--- config.mk ---
export PLATFORM = asap7
export DESIGN_NAME = hazard_ctrl_unit
export DESIGN_NICKNAME = d
export VERILOG_FILES = /design/src/rtl/hazard_ctrl_unit.sv
export SDC_FILE = /design/constraint.sdc
export NUM_CORES = 1
export LEC_CHECK = 0
export ABC_AREA = 1
export BUFFER_PORTS_ARGS = -buffer_cell BUFx2_ASAP7_75t_R
export CAP_MARGIN = 20
export CORE_MARGIN = 1.2
export CORE_UTILIZATION = 49
export CORNER = BC
export CTS_BUF_LIST = BUFx2_ASAP7_75t_R BUFx4_ASAP7_75t_R BUFx8_ASAP7_75t_R
export DETAILED_ROUTE_END_ITERATION = 10
export GPL_TIMING_DRIVEN = 0
export PLACE_DENSITY = 0.79
export SLEW_MARGIN = 20
export SYNTH_ARGS = -nofsm -noshare
export SYNTH_HDL_FRONTEND = slang
export SYNTH_SLANG_ARGS = --single-unit
--- constraint.sdc ---
# times in ps, capacitances in fF
create_clock -name clk_i -period 195 [get_ports clk_i]
set_clock_uncertainty 20 [all_clocks]
set_input_delay 29.25 -clock clk_i [delete_from_list [all_inputs] [get_ports clk_i]]
set_output_delay 29.25 -clock clk_i [all_outputs]
set_load 2 [all_outputs]
--- src/rtl/hazard_ctrl_unit.sv ---
// Pipeline hazard controller: load-use / branch-in-ID stalls, multi-cycle memory freeze FSM, stall counter.
// Optional macro HDU_BRANCH_HAZARD_EN enables branch operand hazard detection in ID.
module hazard_ctrl_unit #(
    parameter int unsigned REG_AW  = 5,
    parameter int unsigned MEM_LAT = 1,
    parameter int unsigned CNT_W   = 16
) (
    input  logic              clk_i,
    input  logic              rst_i,
    input  logic              start_i,
    input  logic [REG_AW-1:0] rs1_i,
    input  logic [REG_AW-1:0] rs2_i,
    input  logic              branch_i,
    input  logic [REG_AW-1:0] id_ex_rd_i,
    input  logic              id_ex_memread_i,
    input  logic              id_ex_regwrite_i,
    input  logic [REG_AW-1:0] ex_mem_rd_i,
    input  logic              ex_mem_memread_i,
    input  logic              mem_access_i,
    output logic              pc_stall_o,
    output logic              if_id_stall_o,
    output logic              bubble_o,
    output logic              pipe_freeze_o,
    output logic [CNT_W-1:0]  stall_cycles_o
);

    typedef enum logic [1:0] {
        IDLE,
        WAIT,
        RELEASE
    } state_e;

    localparam int unsigned     FW          = 5;
    localparam logic [FW-1:0]   FREEZE_LAST = FW'(MEM_LAT - 1);
    localparam logic [CNT_W-1:0] CNT_MAX    = {CNT_W{1'b1}};

    state_e            state_q, state_d;
    logic [FW-1:0]     freezeCnt_q, freezeCnt_d;
    logic [CNT_W-1:0]  stallCnt_q, stallCnt_d;

    logic loadUse;
    logic brHaz;
    logic freeze;
    logic hazard;
    logic pcStall;

    // x0 is hardwired to zero, so it never creates a dependency.
    function automatic logic regMatch(input logic [REG_AW-1:0] r,
                                      input logic [REG_AW-1:0] a,
                                      input logic [REG_AW-1:0] b);
        return (r != '0) && ((r == a) || (r == b));
    endfunction

    assign loadUse = id_ex_memread_i && regMatch(id_ex_rd_i, rs1_i, rs2_i);

`ifdef HDU_BRANCH_HAZARD_EN
    assign brHaz = branch_i &&
                   ((id_ex_regwrite_i && regMatch(id_ex_rd_i, rs1_i, rs2_i)) ||
                    (ex_mem_memread_i && regMatch(ex_mem_rd_i, rs1_i, rs2_i)));
`else
    logic unusedBranchInputs;
    assign unusedBranchInputs = ^{branch_i, id_ex_regwrite_i, ex_mem_rd_i, ex_mem_memread_i};
    assign brHaz = 1'b0;
`endif

    always_comb begin
        state_d     = state_q;
        freezeCnt_d = freezeCnt_q;
        freeze      = 1'b0;
        unique case (state_q)
            IDLE: begin
                if ((MEM_LAT > 1) && mem_access_i) begin
                    freeze      = 1'b1;
                    freezeCnt_d = FW'(1);
                    state_d     = (MEM_LAT == 2) ? RELEASE : WAIT;
                end
            end
            WAIT: begin
                freeze      = 1'b1;
                freezeCnt_d = freezeCnt_q + FW'(1);
                if ((freezeCnt_q + FW'(1)) == FREEZE_LAST) begin
                    state_d = RELEASE;
                end
            end
            RELEASE: begin
                state_d = IDLE;
            end
            default: begin
                state_d = IDLE;
            end
        endcase
        // A stopped CPU parks the FSM and masks every stall.
        if (!start_i) begin
            freeze  = 1'b0;
            state_d = IDLE;
        end
    end

    assign hazard  = start_i && !freeze && (loadUse || brHaz);
    assign pcStall = !rst_i && start_i && (freeze || hazard);

    always_comb begin
        stallCnt_d = stallCnt_q;
        if (pcStall && (stallCnt_q != CNT_MAX)) begin
            stallCnt_d = stallCnt_q + CNT_W'(1);
        end
    end

    always_ff @(posedge clk_i) begin
        if (rst_i) begin
            state_q     <= IDLE;
            freezeCnt_q <= '0;
            stallCnt_q  <= '0;
        end else begin
            state_q     <= state_d;
            freezeCnt_q <= freezeCnt_d;
            stallCnt_q  <= stallCnt_d;
        end
    end

    assign pc_stall_o     = pcStall;
    assign if_id_stall_o  = pcStall;
    assign bubble_o       = !rst_i && hazard;
    assign pipe_freeze_o  = !rst_i && freeze;
    assign stall_cycles_o = rst_i ? '0 : stallCnt_q;

endmodule

# Yosys cells after proc, flatten, opt, wreduce, memory -nomap -nowiden
# Index checks and enable logic that the tools add are counted.
[op_classes]
n_mux = 5
eq_ne = 5
bitwise = 2
n_reduce_logical = 18
addsub = 2
[op_table]
columns = ["cell", "count"]
rows = [
  ["$add 16x1->16 const B", 1],
  ["$mux 16", 1],
  ["$ne 16x16->1 const B", 1],
  ["$eq 5x5->1", 2],
  ["$logic_and 1x1->1", 9],
  ["$add 5x1->5 const B", 1],
  ["$logic_not 5->1", 1],
  ["$reduce_bool 5->1", 1],
  ["$pmux 2 s2", 1],
  ["$eq 2x1->1 const B", 1],
  ["$logic_not 1->1", 2],
  ["$logic_not 2->1", 1],
  ["$logic_or 1x1->1", 2],
  ["$mux 1", 2],
  ["$mux 2", 1],
  ["$ne 2x2->1 const B", 1],
  ["$not 1->1", 2],
  ["$reduce_and 2->1", 1],
  ["$reduce_or 2->1", 1],
]
[word_totals]
elab_cells = 35
out_inout_bits = 20
inputBits = 28
reg_bits = 23

# Logic depth before layout (Yosys ltp)
# Gate-level depths: netlist of the first run.
[depth]
depth_word = 9
ltp_mapped = 9
depth_no_buf = 8

# Worst setup path before layout of the first run
# No wires, ideal clock.
[synth_timing]
path_kind = "register -> register"
from = "reg stallCnt_q[0]"
to = "reg stallCnt_q[0]"
stages_incl_launch_ff = 10
synth_period_minus_slack_ps = 220.8
path_slack_ps = -25.8
arrival_ps = 186.9
required_ps = 161.1
n_path_buf = 2
setup_time_ps = 13.9
cell_sequence = "DFFHQNx1 > NOR2x2 > NAND2x2 > NOR2x2 > AND4x1 > BUFx3 > NOR2x2 > BUFx6f > NAND2x1 > AOI21x1"
[synth_via]
elab_chain_cells = 2
elab_cells_between_ends = 3
cone_classes = "add/sub (1); eq/ne (1); reduce/logical (1)"
[synth_rtl]
columns = ["element", "line", "text"]
rows = [
  ["start, declared", "39", "logic [CNT_W-1:0] stallCnt_q, stallCnt_d;"],
  ["start signal, assigned", "117", "stallCnt_q <= stallCnt_d;"],
  ["parallel branches: the longest is 2 deep, another holds $add 16x1->16", "n/a", ""],
]
# Parallel ways; which one is timed is not known.
# A chain may end at the register's enable or synchronous reset.

# Worst setup path in the final report of the first run
[layout_timing]
from = "reg stallCnt_q[0]"
to = "reg stallCnt_q[5]"
# The elaborated chain is that of the path after synthesis.

==> results by group, run 1 <==
Cells and area
  – Area occupied by multi-input gates: 15.4 um^2
  – Diode count: 0
  – P&R area growth vs syn: 33.1%
  – Reg with most FFs: stallCnt_q
  – Max reg flops: 16
  – # fillers: 223
  – Layout Nets: 275
  – Sequential cell area: 4.71 um^2
  – Post-layout util: 70.6%
  – Share of cells above drive strength 1: 48.8%
  – Biggest regs: stallCnt_q x16
  – Final instance area: 28.6 um^2

Floorplan
  – Die area: 81.5 um^2
  – FP Rows: 23
  – DIE WIDTH: 9.03 um
  – Core ar.: 40.6 um^2
  – Die span in y: 9.03 um
  – Io pins: 48
  – Initial core utilization: 53.0%

Logic synthesis
  – Flops & latches, synth: 16
  – Synth Cell Area: 21.5 um^2
  – Area leader, netlist: DFFHQNx1
  – Count of distinct cell types in the synthesized netlist: 21
  – Avg Synthesized Cell Area: 0.120 um^2
  – Top cells by area, synth: DFFHQNx1, XOR2x2, NOR2x1, NAND2x1, OAI21x1
  – YS warnings: 1
  – Syn Inst Count: 179
  – Post-synth top area share: 21.7%
  – Top FF cell, synth: DFFHQNx1
  – Sequential share of the synthesized area: 21.7%
  – Ys async rst share: 0%
  – Syn nets: 207

GRT
  – Gr usage total: 6.41%
  – Total overflow reported by the global router: 0
  – Number of global-route vias before repair: 1543
  – Largest net degree at the start of global routing: 11
  – First-pass GRT wire length: 664 um

Setup path
  – FF-to-FF End: stallCnt_q[5]
  – Critical Path Slowest Stage Cell: DFFHQNx2
  – Worst reg2reg startpoint: stallCnt_q[0]
  – Critical Path Stages: 9
  – Critical path fanouts, max: 5
  – Worst path cell trace: NOR2x2 > NAND2x2 > NOR2x2 > AND4x1 > BUFx6f > NOR2x2 > BUFx6f > NAND2x1 > AOI21x1
  – CP bufs+invs: 2
  – FF-to-FF setup slack: 0.5 ps
  – CP endpoint kind: flop
  – Worst Setup SP: stallCnt_q[0]
  – Worst Path Arrival: 196 ps
  – Most Frequent Cell on Critical Path: NOR2x2
  – Startpoint types: flop
  – Setup CP Type: flop to flop
  – CP max stage delay: 49 ps
  – R2R depth: 9
  – Worst endpoint required time: 197 ps
  – CP top delay family: simple AND/OR/NAND/NOR gates

Power
  – P_leak: 20.4 nW
  – Net Sw Power: 0.0711 mW
  – Power per standard cell area: 8790 nW/um^2
  – Combinational power share: 23.9%
  – Clock power frac: 27.2%
  – Seq pwr share: 49.0%
  – P_int: 0.181 mW
  – Peak VDD IR: 2.67 mV
  – Net switching fraction of the power: 28.2%

Timing
  – Final setup fails: 0
  – RSZ-0062 raised after global routing: true
  – Fin. Hold Viols: 0
  – Minimum clock period: 195 ps
  – Worst Tran Pin Value: 47.7 ps
  – Final period util: 99.7%
  – F_max: 5140 MHz
  – Max Slew Vio Count: 0
  – Final WS setup: 0.492 ps
  – Hold slack: 8.76 ps
  – Relative slew slack: 85.1%

Drt
  – Routed Antenna Nets: 0
  – Drt wl/cell: 1.40 um
  – Via density: 5.57
  – Initial drt markers: 3
  – Remaining DRCs: 0
  – Post-Route WL: 408 um
  – Via count: 1626
  – TritonRoute pass-1 iters: 2

Clock tree
  – H-tree depth: 1
  – Total CTS buffers: 3
  – Clock Root Buffer: BUFx2
  – Reg clk slew, reported paths: 22 ps
  – Clock tree buffer depth: 2
  – Clock Sinks: 16
  – CTS tree: built
  – Clock latency on the worst-skew pair: 33 ps

Hold path
  – Hold Crit Endpoint: stallCnt_q[15]
  – HP Start: rst_i
  – HP Class: primary input to flop
  – Hold path depth: 4

Placed design
  – Post-placement setup slack: -34.2 ps
  – Placed wire-length estimate: 304 um
  – IO Port Bufs: 37
  – Placed Area: 25.6 um^2
  – Gpl congestion: 0.485

Run
  – Max cap viols: 0

Outcome
  – Status: complete, no violations
-- how the worst max path moves through the flow --
stage | endpoint | slack (ps)
after detailed placement | stallCnt_q[5] | -34
final | stallCnt_q[5] | 0.5
after global routing | stallCnt_q[5] | -5
after floorplan | stallCnt_q[1] | -21
after global placement | stallCnt_q[6] | -32
after CTS | stallCnt_q[5] | -0.3
-- metrics by stage --
step	std cells	total power, mW	setup TNS (ps)
2_1_floorplan	179	0.171	-232
5_1_grt	292	0.260	-45.6
3_3_place_gp	262	0.187	-378
4_1_cts	285	0.254	-0.338
6_report	292	0.252	0
3_5_place_dp	262	0.187	-395
-- layer usage --
layer | wire length, um | vias up | track usage [%]
M5 | 30 | 0 | 2.53
M2 | 150 | 833 | 14.0
M3 | 193 | 72 | 12.0
M1 | - | 684 | -
M4 | 33 | 37 | 2.85
M7 | 0 | - | 0
M6 | 0 | 0 | 0
-- synthesized netlist by cell type, types with 3 or more instances --
master and number:
BUFx2 7, NAND2x1 24, XNOR2x2 7, AOI21x1 15, NOR2x1 30, DFFHQNx1 16
OAI21x1 16, INVx1 19, NOR2x2 4, AO21x1 4, AND3x1 3, NAND3x1 4
XOR2x2 19
-- power by group through the flow --
stage	Combinational, mW	Sequential [mW]	Clock [mW]
3_3_place_gp	0.0583	0.128	0
6_report	0.0601	0.123	0.0683
5_1_grt	0.0624	0.123	0.0743
2_1_floorplan	0.0427	0.128	0
4_1_cts	0.0601	0.123	0.0703
3_5_place_dp	0.0588	0.128	0
-- final cells by class --
cell class	count	share of cell area, %
buffer	10	3.31
clock buffer	4	1.02
inverter	20	3.16
multi-input combinational	132	53.7
sequential	16	16.4
tap	46	4.68
tie	1	0.153
timing repair buffer	63	17.6
-- worst reg2reg max path, stage delays in order, from the launching register on --
cell and delay, ps:
DFFHQNx2 49, NOR2x2 12, NAND2x2 13, NOR2x2 11
AND4x1 15, BUFx6f 14, NOR2x2 12, BUFx6f 18
NAND2x1 9, AOI21x1 9
-- cells in the final DEF (no fill, tap or decap) --
cell type / synthesis / routed
OAI21x1: 16 / 16
NOR2x1: 30 / 30
BUFx6f: 1 / 4
NOR3x1: 2 / 2
XOR2x2: 19 / 19
DFFHQNx2: 0 / 3
AND2x2: 2 / 2
NAND2x1: 24 / 19
AND4x1: 1 / 1
NOR2x2: 4 / 4
DFFHQNx1: 16 / 13
BUFx2: 7 / 50
AND3x1: 3 / 3
NAND2x2: 1 / 6
BUFx3: 2 / 22
INVx1: 19 / 18
AOI21x1: 15 / 15
AO21x1: 4 / 4
BUFx4f: 0 / 1
NAND3x1: 4 / 4
XNOR2x2: 7 / 7
INVx2: 1 / 2
TIELOx1: 1 / 1
-- logic make-up after synthesis --
group,Yosys count,synth area share [%]
buffers and inverters,30,7.99
other,1,0.203
xor gates and xnor gates,26,19.4
and+or+nand+nor,71,32.3
AOI/OAI and AO/OA,35,18.4
DFF,16,21.7
-- timing repair --
item | CTS | global route
hold buffers | 2 | 0
endpoints found under the hold margin | 3 | 0
cloned | 1 | 0
resized for setup | 8 | 7
pin swaps | 5 | 8
setup buffers | 16 | 7
setup endpoints to repair | 16 | 17
Power figures use the tool's default switching activity.
==> inputs of run 2 (changes only) <==
--- a/config.mk
+++ b/config.mk
@@ -14,7 +14,7 @@
 export CTS_BUF_LIST = BUFx2_ASAP7_75t_R BUFx4_ASAP7_75t_R BUFx8_ASAP7_75t_R
 export DETAILED_ROUTE_END_ITERATION = 10
 export GPL_TIMING_DRIVEN = 0
-export PLACE_DENSITY = 0.79
+export PLACE_DENSITY_LB_ADDON = 0.15
 export SLEW_MARGIN = 20
 export SYNTH_ARGS = -nofsm -noshare
 export SYNTH_HDL_FRONTEND = slang
==> results by group, run 2 (synthesis results as in run 1) <==
Setup path
  – R2R depth: 9
  – Startpoint types: flop
  – Worst Setup SP: stallCnt_q[0]
  – Critical path fanouts, max: 5
  – Setup CP Type: flop to flop
  – CP endpoint kind: flop
  – FF-to-FF End: stallCnt_q[6]
  – Worst endpoint required time: 197 ps
  – Worst Path Arrival: 198 ps
  – Worst reg2reg startpoint: stallCnt_q[0]
  – FF-to-FF setup slack: -1 ps
  – Worst Setup EP: stallCnt_q[6]

Floorplan
  – DIE WIDTH: 9.03 um
  – FP Rows: 23
  – Die area: 81.5 um^2
  – Core ar.: 40.6 um^2
  – Die span in y: 9.03 um
  – Io pins: 48
  – Initial core utilization: 53.0%

Cells and area
  – Leading cell type in the layout, fill and taps excluded: BUFx2
  – Biggest regs: stallCnt_q x16
  – P&R area growth vs syn: 34.8%
  – Most frequent cells in the layout: BUFx2, NOR2x1, BUFx3
  – Final Non-Filler Cells: 296
  – Reg with most FFs: stallCnt_q
  – Max reg flops: 16
  – Diode count: 0
  – Share of cells above drive strength 1: 49.6%
  – Layout Nets: 279

Timing
  – Total Neg Setup Slack: -1.52 ps
  – Hold slack: 7.58 ps
  – Relative slew slack: 84.7%
  – RSZ-0062 raised after global routing: true
  – Final period util: 101%
  – Minimum clock period: 196 ps
  – F_max: 5100 MHz
  – Final setup fails: 2
  – Max Slew Vio Count: 0
  – Final WS setup: -1.02 ps
  – Worst Tran Pin Value: 49.0 ps
  – Fin. Hold Viols: 0

Drt
  – Post-Route WL: 449 um
  – Initial drt markers: 18
  – Via density: 5.61
  – Remaining DRCs: 0
  – DR WL M3: 221 um
  – Top Layer Used: M5
  – M2 wire length: 165 um
  – WL M4: 34 um
  – Via count: 1662
  – Drt wl/cell: 1.52 um
  – Routed Antenna Nets: 0
  – TritonRoute pass-1 iters: 3

Placed design
  – IO Port Bufs: 37
  – Placed Cells: 262
  – Placed wire-length estimate: 333 um
  – Gpl congestion: 0.479
  – Post-placement setup slack: -34.7 ps

Power
  – Peak VDD IR: 3.11 mV
  – P_leak: 20.9 nW
  – Power per standard cell area: 9390 nW/um^2

GRT
  – Largest net degree at the start of global routing: 11
  – Number of global-route vias before repair: 1676
  – Total overflow reported by the global router: 0
  – Gr usage total: 6.79%
  – First-pass GRT wire length: 702 um

Clock tree
  – Clock Sinks: 16
  – Clock tree buffer depth: 2
  – H-tree depth: 1
  – Clock Root Buffer: BUFx2
  – Reg clk slew, reported paths: 23 ps
  – Clock latency on the worst-skew pair: 34 ps
  – Total CTS buffers: 3
  – CTS tree: built

Outcome
  – Failing checks: negative setup slack
  – Status: finished with violations

Hold path
  – HP Class: primary input to flop

Run
  – Max cap viols: 0
run 2: worst min path at each step:
stage / start / end / slack (ps) / cells after the start
2_1_floorplan: rst_i / stallCnt_q[13] / 19 / 3
3_3_place_gp: stallCnt_q[15] / stallCnt_q[14] / 33 / 3
3_5_place_dp: stallCnt_q[15] / stallCnt_q[14] / 35 / 3
4_1_cts: rst_i / stallCnt_q[13] / 7 / 5
5_1_grt: rst_i / stallCnt_q[13] / 8 / 5
6_report: rst_i / stallCnt_q[13] / 8 / 5
run 2: what timing repair did:
| action | 4_1_cts | 5_1_grt |
|---|---|---|
| setup buffers | 18 | 9 |
| pin swaps | 7 | 10 |
| gates resized for setup | 10 | 5 |
| hold buffers | 2 | 0 |
| gates cloned | 1 | 0 |
| hold endpoints to repair | 3 | 0 |
| endpoints found under the setup margin | 16 | 20 |
run 2: final cells by class:
class	instances	area [um^2]
Clock buffer	4	0.394
Inverter	20	0.904
Timing Repair Buffer	67	5.37
Sequential cell	16	4.74
Fill cell	234	11.6
Tap cell	46	1.34
Multi-Input combinational cell	132	15.3
Buffer	10	0.948
Tie cell	1	0.0437
run 2: routing by layer:
metal  up-vias  GRT usage [%]
M1         692              -
M2         872           13.7
M3          72           14.1
M4          26           2.64
M5           0           2.59
M6           0              0
M7           -              0
run 2: metrics by stage:
stage | utilization, % | instance area, um^2 | power [mW]
floorplan | - | 21.5 | 0.171
global placement | 63.0 | 25.6 | 0.186
detailed placement | 63.0 | 25.6 | 0.187
CTS | 69.0 | 28.0 | 0.271
global route | 71.5 | 29.0 | 0.280
finish | 71.5 | 29.0 | 0.272
run 2: critical path: stages, from the launching register on:
cell and delay (ps):
DFFHQNx2 48, NOR2x2 13, NAND2x2 13, NOR2x2 10, AND4x1 14, BUFx6f 15, NOR2x2 12, BUFx6f 18
NAND2x1 8, AOI21x1 9
run 2: power breakdown:
group | internal, mW | switching, mW | leakage (nW) | total (mW)
sequential | 0.123 | 0.000158 | 2.87 | 0.123
clock | 0.0438 | 0.0435 | 0.283 | 0.0873
combinational | 0.0314 | 0.0305 | 17.7 | 0.0619
total | 0.198 | 0.0742 | 20.9 | 0.272
